**config.mk**
```make
export PLATFORM = asap7
export DESIGN_NAME = seq_alu_core
export DESIGN_NICKNAME = d
export VERILOG_FILES = /design/src/rtl/seq_alu_core.sv
export SDC_FILE = /design/constraint.sdc
export NUM_CORES = 1
export LEC_CHECK = 0
export ABC_AREA = 1
export BUFFER_PORTS_ARGS = -buffer_cell BUFx4_ASAP7_75t_R
export CAP_MARGIN = 20
export CORE_MARGIN = 2
export CORE_UTILIZATION = 62
export CORNER = WC
export DETAILED_ROUTE_END_ITERATION = 12
export PLACE_DENSITY = 0.81
export SLEW_MARGIN = 20
export SYNTH_ARGS = -nofsm -noshare
export SYNTH_HDL_FRONTEND = slang
export SYNTH_SLANG_ARGS = --single-unit
```
**constraint.sdc**
```tcl
# times in ps, capacitances in fF
create_clock -name clk -period 1170 [get_ports clk]
set_clock_uncertainty 20 [all_clocks]
set_input_delay 234 -clock clk [delete_from_list [all_inputs] [get_ports clk]]
set_output_delay 234 -clock clk [all_outputs]
set_load 1 [all_outputs]
```
**src/rtl/seq_alu_core.sv**
```systemverilog
// Sequential 16-opcode ALU with valid/ready handshake and iterative multiply/divide.
// Results and flags are registered and held in DONE until the consumer takes them.
module seq_alu_core #(
  parameter int unsigned WIDTH = 8,
  parameter int unsigned CW    = $clog2(WIDTH + 1)
) (
  input  logic                 clk,
  input  logic                 rst,
  input  logic                 in_valid,
  output logic                 in_ready,
  input  logic [3:0]           op,
  input  logic [WIDTH-1:0]     a,
  input  logic [WIDTH-1:0]     b,
  output logic                 out_valid,
  input  logic                 out_ready,
  output logic [2*WIDTH-1:0]   result,
  output logic                 carry,
  output logic                 zero,
  output logic                 div_zero,
  output logic                 busy
);

  typedef enum logic [1:0] {StIdle, StExec, StDone} state_e;

  localparam logic [3:0] OpMul = 4'd2;
  localparam logic [3:0] OpDiv = 4'd3;

  state_e               state_q, state_d;
  logic [3:0]           op_q, op_d;
  logic [WIDTH-1:0]     a_q, a_d, b_q, b_d;
  logic [CW-1:0]        cnt_q, cnt_d;
  logic [2*WIDTH-1:0]   acc_q, acc_d;
  logic [2*WIDTH-1:0]   result_q, result_d;
  logic                 carry_q, carry_d, zero_q, zero_d, dz_q, dz_d;

  logic [2*WIDTH-1:0]   alu_res;
  logic                 alu_carry;
  logic [WIDTH:0]       sum, diff;
  logic [WIDTH:0]       mul_sum, rem_sh, trial;
  logic [2*WIDTH-1:0]   mul_next, div_next, step;

  // Single-cycle datapath works directly on the inputs at the accept edge.
  always_comb begin
    alu_res   = '0;
    alu_carry = 1'b0;
    sum       = {1'b0, a} + {1'b0, b};
    diff      = {1'b0, a} - {1'b0, b};
    case (op)
      4'd0: begin
        alu_res[WIDTH-1:0] = sum[WIDTH-1:0];
        alu_carry          = sum[WIDTH];
      end
      4'd1: begin
        alu_res[WIDTH-1:0] = diff[WIDTH-1:0];
        alu_carry          = diff[WIDTH];
      end
      4'd3:  alu_res = {a, {WIDTH{1'b1}}};
      4'd4:  alu_res[WIDTH-1:0] = {a[WIDTH-2:0], a[WIDTH-1]};
      4'd5:  alu_res[WIDTH-1:0] = {a[0], a[WIDTH-1:1]};
      4'd6: begin
        for (int i = 0; i < int'(WIDTH); i++) begin
          if (a[i]) alu_res = (2*WIDTH)'(i);
        end
      end
      4'd7:  alu_res[WIDTH-1:0] = a ^ (a >> 1);
      4'd8: begin
        for (int i = 0; i < int'(WIDTH); i++) begin
          alu_res = alu_res + (2*WIDTH)'(a[i]);
        end
      end
      4'd9:  alu_res[0] = ^a;
      4'd10: alu_res[WIDTH-1:0] = a & b;
      4'd11: alu_res[WIDTH-1:0] = a | b;
      4'd12: alu_res[WIDTH-1:0] = ~a;
      4'd13: alu_res[WIDTH-1:0] = a ^ b;
      4'd14: alu_res[0] = (a > b);
      4'd15: alu_res[0] = (a == b);
      default: alu_res = '0;
    endcase
  end

  // Multiply: acc = {partial product, remaining multiplier}, shifted right each step.
  // Divide:   acc = {remainder, dividend/quotient}, shifted left each step.
  always_comb begin
    mul_sum  = {1'b0, acc_q[2*WIDTH-1:WIDTH]} + {1'b0, (acc_q[0] ? a_q : {WIDTH{1'b0}})};
    mul_next = {mul_sum, acc_q[WIDTH-1:1]};
    rem_sh   = {acc_q[2*WIDTH-1:WIDTH], acc_q[WIDTH-1]};
    trial    = rem_sh - {1'b0, b_q};
    if (!trial[WIDTH]) begin
      div_next = {trial[WIDTH-1:0], acc_q[WIDTH-2:0], 1'b1};
    end else begin
      div_next = {rem_sh[WIDTH-1:0], acc_q[WIDTH-2:0], 1'b0};
    end
    step = (op_q == OpMul) ? mul_next : div_next;
  end

  always_comb begin
    state_d  = state_q;
    op_d     = op_q;
    a_d      = a_q;
    b_d      = b_q;
    cnt_d    = cnt_q;
    acc_d    = acc_q;
    result_d = result_q;
    carry_d  = carry_q;
    zero_d   = zero_q;
    dz_d     = dz_q;
    unique case (state_q)
      StIdle: begin
        if (in_valid) begin
          op_d  = op;
          a_d   = a;
          b_d   = b;
          cnt_d = '0;
          if (op == OpMul || (op == OpDiv && b != '0)) begin
            state_d = StExec;
            acc_d   = (op == OpMul) ? {{WIDTH{1'b0}}, b} : {{WIDTH{1'b0}}, a};
          end else begin
            state_d  = StDone;
            result_d = alu_res;
            carry_d  = alu_carry;
            zero_d   = (alu_res == '0);
            dz_d     = (op == OpDiv);
          end
        end
      end
      StExec: begin
        acc_d = step;
        cnt_d = cnt_q + CW'(1);
        if (cnt_q == CW'(WIDTH - 1)) begin
          state_d  = StDone;
          result_d = step;
          carry_d  = 1'b0;
          zero_d   = (step == '0);
          dz_d     = 1'b0;
        end
      end
      StDone: begin
        if (out_ready) state_d = StIdle;
      end
      default: state_d = StIdle;
    endcase
  end

  always_ff @(posedge clk) begin
    if (rst) begin
      state_q  <= StIdle;
      op_q     <= '0;
      a_q      <= '0;
      b_q      <= '0;
      cnt_q    <= '0;
      acc_q    <= '0;
      result_q <= '0;
      carry_q  <= 1'b0;
      zero_q   <= 1'b0;
      dz_q     <= 1'b0;
    end else begin
      state_q  <= state_d;
      op_q     <= op_d;
      a_q      <= a_d;
      b_q      <= b_d;
      cnt_q    <= cnt_d;
      acc_q    <= acc_d;
      result_q <= result_d;
      carry_q  <= carry_d;
      zero_q   <= zero_d;
      dz_q     <= dz_d;
    end
  end

  assign in_ready  = (state_q == StIdle);
  assign out_valid = (state_q == StDone);
  assign busy      = (state_q != StIdle);
  assign result    = result_q;
  assign carry     = carry_q;
  assign zero      = zero_q;
  assign div_zero  = dz_q;

endmodule

```
==> flow_metrics.env, run 1 <==
export IMPL_status="complete, no violations"
export IMPL_dieArea_sq_um=251
export IMPL_critical_path_endpoint_type="flop"
export IMPL_use_m3=0.201
export IMPL_fin_cells=895
export IMPL_intPower_mw=0.110
export IMPL_numPortBuffers=45
export IMPL_hold_start="op_q[2]"
export IMPL_area_delta_synth_final_pct=6.72
export IMPL_vias_per_cell=7.67
export IMPL_grt_start_max_net_pins=29
export IMPL_crit_path_max_fanout=8
export IMPL_h_tree_depth=3
export IMPL_synthesis_area_sq_um=87.0
export IMPL_drc_errors=0
export IMPL_clockBufferDepth=2
export IMPL_busiest_layer="M2"
export IMPL_initial_core_util=0.637
export IMPL_period_share=0.763
export IMPL_r2r_slack_ps=415
export IMPL_startpoint_type="input pin"
export IMPL_max_freq_mhz=1120
export IMPL_die_h_um=15.8
export IMPL_final_layout_size_suffix_gt1_frac=0.319
export IMPL_p_per_area_mw_per_mm2=1850
export IMPL_vias=6864
export IMPL_grtUsageTotal=0.0979
export IMPL_die_width_um=15.8
export IMPL_synth_cells=785
export IMPL_synth_cell_type_count=39
export IMPL_cts_buffers=9
export IMPL_post_cts_repair_setup_buffers=0
export IMPL_syn_nets=825
export IMPL_cts_sinks=61
export IMPL_combPwrFrac=0.441
export IMPL_final_antenna_net_count=0
export IMPL_grt_first_pass_wirelength_um=3180
export IMPL_p_switching_mw=0.0611
export IMPL_seq_area_frac_synth=0.204
export IMPL_multiInputGateArea_sq_um=59.8
export IMPL_dr_first_iter_drc_count=141
export IMPL_reg2reg_from="state_q[1]"
export IMPL_regArea_sq_um=17.8
export IMPL_synthFlopType="DFFHQNx1"
export IMPL_cts_hold_fix_buffers=0
export IMPL_clkLatencyLatePin_ps=92
export IMPL_avgSynthCellArea_sq_um=0.111
export IMPL_reg2reg_to="result[14]"
export IMPL_hold_class="flop to flop"
export IMPL_period_needed_ps=893
export IMPL_grt_pass1_vias=6240
export IMPL_slew_headroom=0.307
export IMPL_min_path_cells=1
export IMPL_drt_wirelength_per_cell_um=2.28
export IMPL_place_congestion=0.613
export IMPL_design_area_sq_um=92.8
export IMPL_cts_resized=0
export IMPL_switching_share=0.355
export IMPL_fp_row_count=43
export IMPL_pin_count=46
export IMPL_grtUsagem4=0.0233
export IMPL_irDropWorstVdd_v=0.000842
export IMPL_setup_tns_ps=0
export IMPL_grtUsagem2=0.228
export IMPL_dp_hpwl_um=1640
export IMPL_grt_setup_unrepaired="false"
export IMPL_leakagePower_nw=1140
export IMPL_synth_warnings=1
export IMPL_worstPathRequired_ps=1219
export IMPL_cts_tree="done"
export IMPL_ff2ff_path_depth=12
export IMPL_critical_path_arrival_ps=941
export IMPL_dp_cells=877
export IMPL_drv_slew=0
export IMPL_clk_pin_slew_ps=30
export IMPL_drtPass1Iterations=4
export IMPL_hold_end="op_q[2]"
export IMPL_synthArstFlopShare=0
export IMPL_hold_viol_final=0
export IMPL_cap_violations=0
export IMPL_overflow=0
export IMPL_clockRootBuffer="BUFx4"
export IMPL_pwr_share_seq=0.346
export IMPL_dpl_instance_area_sq_um=90.9
export IMPL_setup_violations_final=0
export IMPL_p_clk_frac=0.213
export IMPL_drt_wl_total_um=2040
export IMPL_worst_pin_slew_ps=222
export IMPL_num_nets_final=844
export IMPL_n_fill_cell=759
export IMPL_synth_seq_cells=61
export IMPL_critPathKind="input pin to flop"
export IMPL_n_antenna_cell=0
export IMPL_core_area_sq_um=137
layer usage:
metal / vias up / wire length (um)
M5: 0 / 50
M7: - / 0
M6: 0 / 0
M2: 3741 / 719
M4: 35 / 272
M3: 502 / 995
M1: 2586 / -
state kept, by name, summed over array words and instances (netlist names):
signal,flops
carry,1
a_q,8
div_zero,1
op_q,4
b_q,8
acc_q,16
state_q,2
cnt_q,4
zero,1
result,16
final cells by class:
class                      instances  area share
sequential                        61       0.192
tap                               86      0.0270
inverter                         126      0.0631
clock buffer                      16      0.0182
multi-input combinational        554       0.644
timing repair buffer              52      0.0556
power by group through the flow:
stage | sequential (mW) | combinational (mW) | clock (mW)
6_report | 0.0595 | 0.0759 | 0.0367
4_1_cts | 0.0594 | 0.0752 | 0.0363
2_1_floorplan | 0.0602 | 0.0639 | 0
3_3_place_gp | 0.0612 | 0.0742 | 0
3_5_place_dp | 0.0612 | 0.0751 | 0
5_1_grt | 0.0597 | 0.0793 | 0.0379
synthesized netlist by cell type (6+ instances only):
| master | count | area [sq um] |
|---|---|---|
| AND2x2 | 30 | 2.62 |
| AND3x1 | 16 | 1.40 |
| AND4x1 | 7 | 0.714 |
| AO21x1 | 68 | 5.95 |
| AO221x1 | 8 | 1.17 |
| AOI21x1 | 52 | 6.07 |
| AOI221x1 | 8 | 1.63 |
| BUFx2 | 32 | 2.33 |
| BUFx3 | 9 | 0.787 |
| DFFHQNx1 | 61 | 17.8 |
| FAx1 | 16 | 3.27 |
| INVx1 | 111 | 4.86 |
| INVx2 | 8 | 0.467 |
| INVx3 | 6 | 0.437 |
| NAND2x1 | 61 | 5.34 |
| NAND2x2 | 10 | 1.46 |
| NAND3x1 | 7 | 1.12 |
| NOR2x1 | 76 | 6.65 |
| OA211x2 | 11 | 1.28 |
| OA21x2 | 86 | 8.78 |
| OAI21x1 | 23 | 2.68 |
| OR3x1 | 22 | 1.92 |
| XNOR2x2 | 12 | 1.92 |
| XOR2x2 | 13 | 2.08 |
placed cells by master, fill, tap and decap left out, types with 2 or more instances in the layout:
cell	n
FAx1	16
AO21x1	68
DFFHQNx1	61
OA21x2	86
XOR2x2	13
OR4x1	4
AND3x1	16
AOI22x1	4
OA211x2	11
BUFx2	10
AOI221x1	8
OAI21x1	23
BUFx4	54
OR3x1	22
AO221x1	8
NOR2x2	3
INVx3	6
MAJx2	3
NOR2x1	76
NAND3x1	7
AND4x1	7
NOR3x1	3
AO32x1	2
NAND2x1	61
INVx1	110
NAND2x2	10
AND2x2	30
BUFx10	2
INVx2	9
AOI21x1	52
XNOR2x2	12
OR2x2	4
how the worst max path moves through the flow:
stage,cells past startpoint,endpoint,from
floorplan,15,zero,a[0]
global placement,15,zero,a[0]
detailed placement,15,zero,a[0]
CTS,15,zero,a[0]
global route,15,zero,a[0]
finish,15,zero,a[0]
through the flow:
step | util | hold slack, ps | setup slack (ps) | power (mW)
after floorplan | - | 53.6 | 237 | 0.124
after global placement | 0.665 | 56.4 | 203 | 0.135
after detailed placement | 0.665 | 57.7 | 183 | 0.136
after CTS | 0.678 | 58.0 | 280 | 0.171
after global routing | 0.679 | 60.9 | 248 | 0.177
final | 0.679 | 57.1 | 277 | 0.172
logic make-up after synthesis:
group                    synth area share
XOR/XNOR                           0.0461
adder cells (fa/ha/maj)            0.0421
buffers and inverters               0.108
flip-flops                          0.204
AO/OA/AOI/OAI                       0.331
AND/OR/NAND/NOR                     0.268
worst max-delay path: stages:
cell	delay, ps
BUFx4	44
INVx1	56
FAx1	105
FAx1	92
INVx1	30
FAx1	90
OR2x2	58
NOR2x1	24
XOR2x2	51
AO21x1	26
AND3x1	49
NAND3x1	22
NOR2x1	20
AOI21x1	17
AOI21x1	20
(Power assumes the default switching activity.)
==> run 2, diff against run 1 <==
--- a/config.mk
+++ b/config.mk
@@ -9,10 +9,10 @@
 export BUFFER_PORTS_ARGS = -buffer_cell BUFx4_ASAP7_75t_R
 export CAP_MARGIN = 20
 export CORE_MARGIN = 2
-export CORE_UTILIZATION = 62
+export CORE_UTILIZATION = 56
 export CORNER = WC
 export DETAILED_ROUTE_END_ITERATION = 12
-export PLACE_DENSITY = 0.81
+export PLACE_DENSITY = 0.78
 export SLEW_MARGIN = 20
 export SYNTH_ARGS = -nofsm -noshare
 export SYNTH_HDL_FRONTEND = slang
==> constraint.sdc (replaced) <==
# times in ps, capacitances in fF
create_clock -name clk -period 770 [get_ports clk]
set_clock_uncertainty 20 [all_clocks]
set_input_delay 154 -clock clk [delete_from_list [all_inputs] [get_ports clk]]
set_output_delay 154 -clock clk [all_outputs]
set_load 1 [all_outputs]
==> flow_metrics.env, run 2 (synthesized netlist as in run 1, its figures left out) <==
export IMPL_initial_core_util=0.579
export IMPL_holdWs_ps=59.3
export IMPL_clockBufferDepth=2
export IMPL_max_freq_mhz=1320
export IMPL_core_area_sq_um=150
export IMPL_grt_setup_unrepaired="true"
export IMPL_layout_commonest_cell="INVx1"
export IMPL_area_delta_synth_final_pct=11.7
export IMPL_worst_pin_slew_ps=206
export IMPL_die_width_um=16.5
export IMPL_r2r_slack_ps=67
export IMPL_vias=7138
export IMPL_layout_common_cells="INVx1, OA21x2, NOR2x1"
export IMPL_drt_wl_total_um=2090
export IMPL_design_area_sq_um=97.2
export IMPL_vias_per_cell=7.56
export IMPL_h_tree_depth=3
export IMPL_critical_path_arrival_ps=800
export IMPL_intPower_mw=0.171
export IMPL_slew_headroom=0.355
export IMPL_p_per_area_mw_per_mm2=2750
export IMPL_period_needed_ps=758
export IMPL_irDropWorstVdd_v=0.000915
export IMPL_dp_hpwl_um=1730
export IMPL_drt_wirelength_per_cell_um=2.21
export IMPL_fp_row_count=45
export IMPL_p_clk_frac=0.212
export IMPL_drtPass1Iterations=4
export IMPL_dr_first_iter_drc_count=128
export IMPL_grt_start_max_net_pins=29
export IMPL_hold_viol_final=0
export IMPL_critPathKind="input pin to flop"
export IMPL_worst_slack_ps=11.5
export IMPL_final_antenna_net_count=0
export IMPL_cts_buffers=9
export IMPL_die_h_um=16.5
export IMPL_switching_share=0.355
export IMPL_num_nets_final=889
export IMPL_p_switching_mw=0.0949
export IMPL_dieArea_sq_um=271
export IMPL_clk_pin_slew_ps=30
export IMPL_place_congestion=0.615
export IMPL_grt_pass1_vias=6381
export IMPL_fin_total_pwr_mw=0.268
export IMPL_combPwrFrac=0.451
export IMPL_startpoint_type="input pin"
export IMPL_pin_count=46
export IMPL_setup_violations_final=0
export IMPL_cts_hold_fix_buffers=0
export IMPL_grt_first_pass_wirelength_um=3280
export IMPL_pre_cts_ws_ps=-87.3
export IMPL_final_layout_size_suffix_gt1_frac=0.356
export IMPL_critical_path_endpoint_type="flop"
export IMPL_dpl_instance_area_sq_um=94.7
export IMPL_status="complete, no violations"
export IMPL_cts_sinks=61
export IMPL_numPortBuffers=45
export IMPL_cts_tree="done"
export IMPL_grtUsageTotal=0.0941
export IMPL_cap_violations=0
export IMPL_clockRootBuffer="BUFx4"
export IMPL_worstPathRequired_ps=811
export IMPL_drc_errors=0
export IMPL_overflow=0
export IMPL_crit_path_max_fanout=2
export IMPL_hold_class="flop to flop"
export IMPL_clkLatencyLatePin_ps=90
export IMPL_leakagePower_nw=1210
export IMPL_n_antenna_cell=0
export IMPL_period_share=0.985
export IMPL_drv_slew=0
export IMPL_pwr_share_seq=0.337
[run 2: metal layers]
metal / track usage / vias to the layer above / routed length, um
M1: - / 2677 / -
M2: 0.209 / 3844 / 725
M3: 0.198 / 563 / 1040
M4: 0.0282 / 54 / 274
M5: 0.0183 / 0 / 46
M6: 0 / 0 / 0
M7: 0 / - / 0
[run 2: worst max-delay path: stages]
cell and delay (ps):
BUFx12f 21, INVx5 10, FAx1 103, FAx1 108, INVx1 39, FAx1 97, XOR2x2 59, OR3x1 42
AND4x1 30, NAND2x1 21, NOR2x1 25, BUFx3 32, OA21x2 36, AOI221x1 22
[run 2: path summary, 6_finish.rpt]
| check | cells after the start | to | from |
|---|---|---|---|
| max | 14 | result[0] | a[3] |
| min | 1 | op_q[2] | op_q[2] |
| max reg2reg | 17 | zero | acc_q[7] |
| min reg2reg | 1 | op_q[2] | op_q[2] |
[run 2: power groups by stage]
stage                     clock (mW)  sequential (mW)  combinational, mW
after floorplan                    0           0.0914             0.0977
after global placement             0           0.0926              0.117
after detailed placement           0           0.0928              0.119
after CTS                     0.0568           0.0900              0.119
after global routing          0.0592           0.0904              0.126
final                         0.0568           0.0901              0.121
[run 2: through the flow]
step           setup TNS (ps)  instances  utilization
2_1_floorplan           -18.9        785            -
3_5_place_dp             -396        925        0.630
3_3_place_gp             -273        923        0.629
6_report                    0        944        0.647
4_1_cts                     0        941        0.642
5_1_grt                 -21.5        944        0.647
[run 2: cell type report]
| type | instances | area, sq um |
|---|---|---|
| Multi-Input combinational cell | 554 | 59.9 |
| Clock buffer | 14 | 1.63 |
| Timing Repair Buffer | 97 | 9.11 |
| Sequential cell | 61 | 17.8 |
| Fill cell | 801 | 53.1 |
| Clock inverter | 2 | 0.146 |
| Tap cell | 90 | 2.62 |
| Inverter | 126 | 6.02 |
[run 2: what timing repair did]
action                                  in CTS  in global routing
hold endpoints to repair                     0                  0
setup buffers                                0                  3
resized for setup                            0                  9
endpoints found under the setup margin       0                  3
==> run 3, diff against run 2 <==
--- a/config.mk
+++ b/config.mk
@@ -9,10 +9,10 @@
 export BUFFER_PORTS_ARGS = -buffer_cell BUFx4_ASAP7_75t_R
 export CAP_MARGIN = 20
 export CORE_MARGIN = 2
-export CORE_UTILIZATION = 56
+export CORE_UTILIZATION = 62
 export CORNER = WC
 export DETAILED_ROUTE_END_ITERATION = 12
-export PLACE_DENSITY = 0.78
+export PLACE_DENSITY = 0.81
 export SLEW_MARGIN = 20
 export SYNTH_ARGS = -nofsm -noshare
 export SYNTH_HDL_FRONTEND = slang
==> constraint.sdc (replaced) <==
# times in ps, capacitances in fF
create_clock -name clk -period 850 [get_ports clk]
set_clock_uncertainty 20 [all_clocks]
set_input_delay 170 -clock clk [delete_from_list [all_inputs] [get_ports clk]]
set_output_delay 170 -clock clk [all_outputs]
set_load 1 [all_outputs]
==> flow_metrics.env, run 3 (synthesized netlist as in run 1, its figures left out) <==
export IMPL_clockRootBuffer="BUFx4"
export IMPL_hold_class="flop to flop"
export IMPL_max_stage_delay_ps=102
export IMPL_cts_sinks=61
export IMPL_drtPass1Iterations=4
export IMPL_holdWs_ps=58.4
export IMPL_status="complete, no violations"
export IMPL_fp_row_count=43
export IMPL_layout_common_cells="INVx1, OA21x2, NOR2x1"
export IMPL_final_layout_size_suffix_gt1_frac=0.326
export IMPL_dr_wl_m4_um=300
export IMPL_h_tree_depth=3
export IMPL_pin_count=46
export IMPL_post_cts_repair_setup_buffers=0
export IMPL_critPathKind="input pin to flop"
export IMPL_cts_tree="done"
export IMPL_vias_per_cell=7.55
export IMPL_cap_violations=0
export IMPL_drt_wirelength_per_cell_um=2.27
export IMPL_cts_resized=0
export IMPL_critical_path_arrival_ps=828
export IMPL_core_area_sq_um=137
export IMPL_grtUsageTotal=0.101
export IMPL_cp_slowest_cell="FAx1"
export IMPL_dp_hpwl_um=1660
export IMPL_grt_setup_unrepaired="false"
export IMPL_area_delta_synth_final_pct=7.24
export IMPL_grt_pass1_vias=6308
export IMPL_worst_pin_slew_ps=246
export IMPL_grt_start_max_net_pins=35
export IMPL_cts_hold_fix_buffers=0
export IMPL_initial_core_util=0.637
export IMPL_crit_buf_inv=3
export IMPL_cts_buffers=9
export IMPL_period_share=0.921
export IMPL_startpoint_type="input pin"
export IMPL_place_congestion=0.619
export IMPL_vias=6826
export IMPL_n_antenna_cell=0
export IMPL_setup_violations_final=0
export IMPL_pre_cts_ws_ps=-24.5
export IMPL_critical_path_endpoint_type="flop"
export IMPL_die_width_um=15.8
export IMPL_overflow=0
export IMPL_crit_top_cell="FAx1"
export IMPL_crit_chain="BUFx4, INVx3, FAx1, FAx1, INVx1, FAx1, OR2x2, NOR2x1, XOR2x2, AO21x1, AND3x1, NAND3x1, NOR2x1, AOI21x1, AOI21x1"
export IMPL_critPathTopFamily="adder cells"
export IMPL_m2_length_um=696
export IMPL_final_antenna_net_count=0
export IMPL_irDropWorstVdd_v=0.00110
export IMPL_drc_errors=0
export IMPL_drt_wl_total_um=2050
export IMPL_route_m3_wl_um=983
export IMPL_leakagePower_nw=1140
export IMPL_dieArea_sq_um=251
export IMPL_numPortBuffers=45
export IMPL_period_needed_ps=783
export IMPL_crit_path_max_fanout=3
export IMPL_clockBufferDepth=2
export IMPL_layout_commonest_cell="INVx1"
export IMPL_max_freq_mhz=1280
export IMPL_clkLatencyLatePin_ps=90
export IMPL_p_per_area_mw_per_mm2=2420
export IMPL_worstPathRequired_ps=896
export IMPL_hold_viol_final=0
export IMPL_die_h_um=15.8
export IMPL_slew_headroom=0.232
export IMPL_worst_slack_ps=67.2
export IMPL_clk_pin_slew_ps=28
export IMPL_drv_slew=0
export IMPL_dr_first_iter_drc_count=214
export IMPL_num_nets_final=857
export IMPL_grt_first_pass_wirelength_um=3240
==> run 3: cell types whose count changed in the layout (fill, tap and decap cells not counted), sizes merged <==
cell and delta:
BUF -34, INV -2
==> run 3: cell type report <==
class | instances | area (sq um)
Inverter | 126 | 5.86
Sequential cell | 61 | 17.8
Multi-Input combinational cell | 554 | 59.8
Timing Repair Buffer | 65 | 6.17
Clock buffer | 12 | 1.14
Tap cell | 86 | 2.51
Fill cell | 754 | 43.4
==> run 3: power breakdown <==
| group | switching, mW | internal, mW |
|---|---|---|
| sequential | 0.00495 | 0.0767 |
| clock | 0.0214 | 0.0175 |
| combinational | 0.0559 | 0.0483 |
==> run 3: worst paths after layout <==
| check | slack (ps) | depth (start not counted) | endpoint | start |
|---|---|---|---|---|
| setup / recovery | 67 | 15 | zero | a[1] |
| hold / removal | 58 | 1 | op_q[3] | op_q[3] |
| setup reg to reg | 137 | 17 | zero | acc_q[7] |
| hold reg to reg | 58 | 1 | op_q[3] | op_q[3] |
==> run 3: routing by layer <==
metal,up-vias,share of wire,track usage
M3,555,0.48,0.202
M7,-,0,0
M6,0,0,0
M2,3607,0.34,0.231
M1,2611,-,-
M5,0,0.036,0.0305
M4,53,0.15,0.0243
==> run 3: per-stage QoR <==
stage                     TNS, ps  std cells   util  power (mW)  instance area (sq um)
final                           0        904  0.683       0.226                   93.3
after global routing            0        904  0.683       0.234                   93.3
after CTS                       0        904  0.683       0.226                   93.3
after detailed placement    -39.1        892  0.674       0.189                   92.2
after global placement          0        890  0.672       0.187                   91.9
after floorplan                 0        785      -       0.171                   87.0
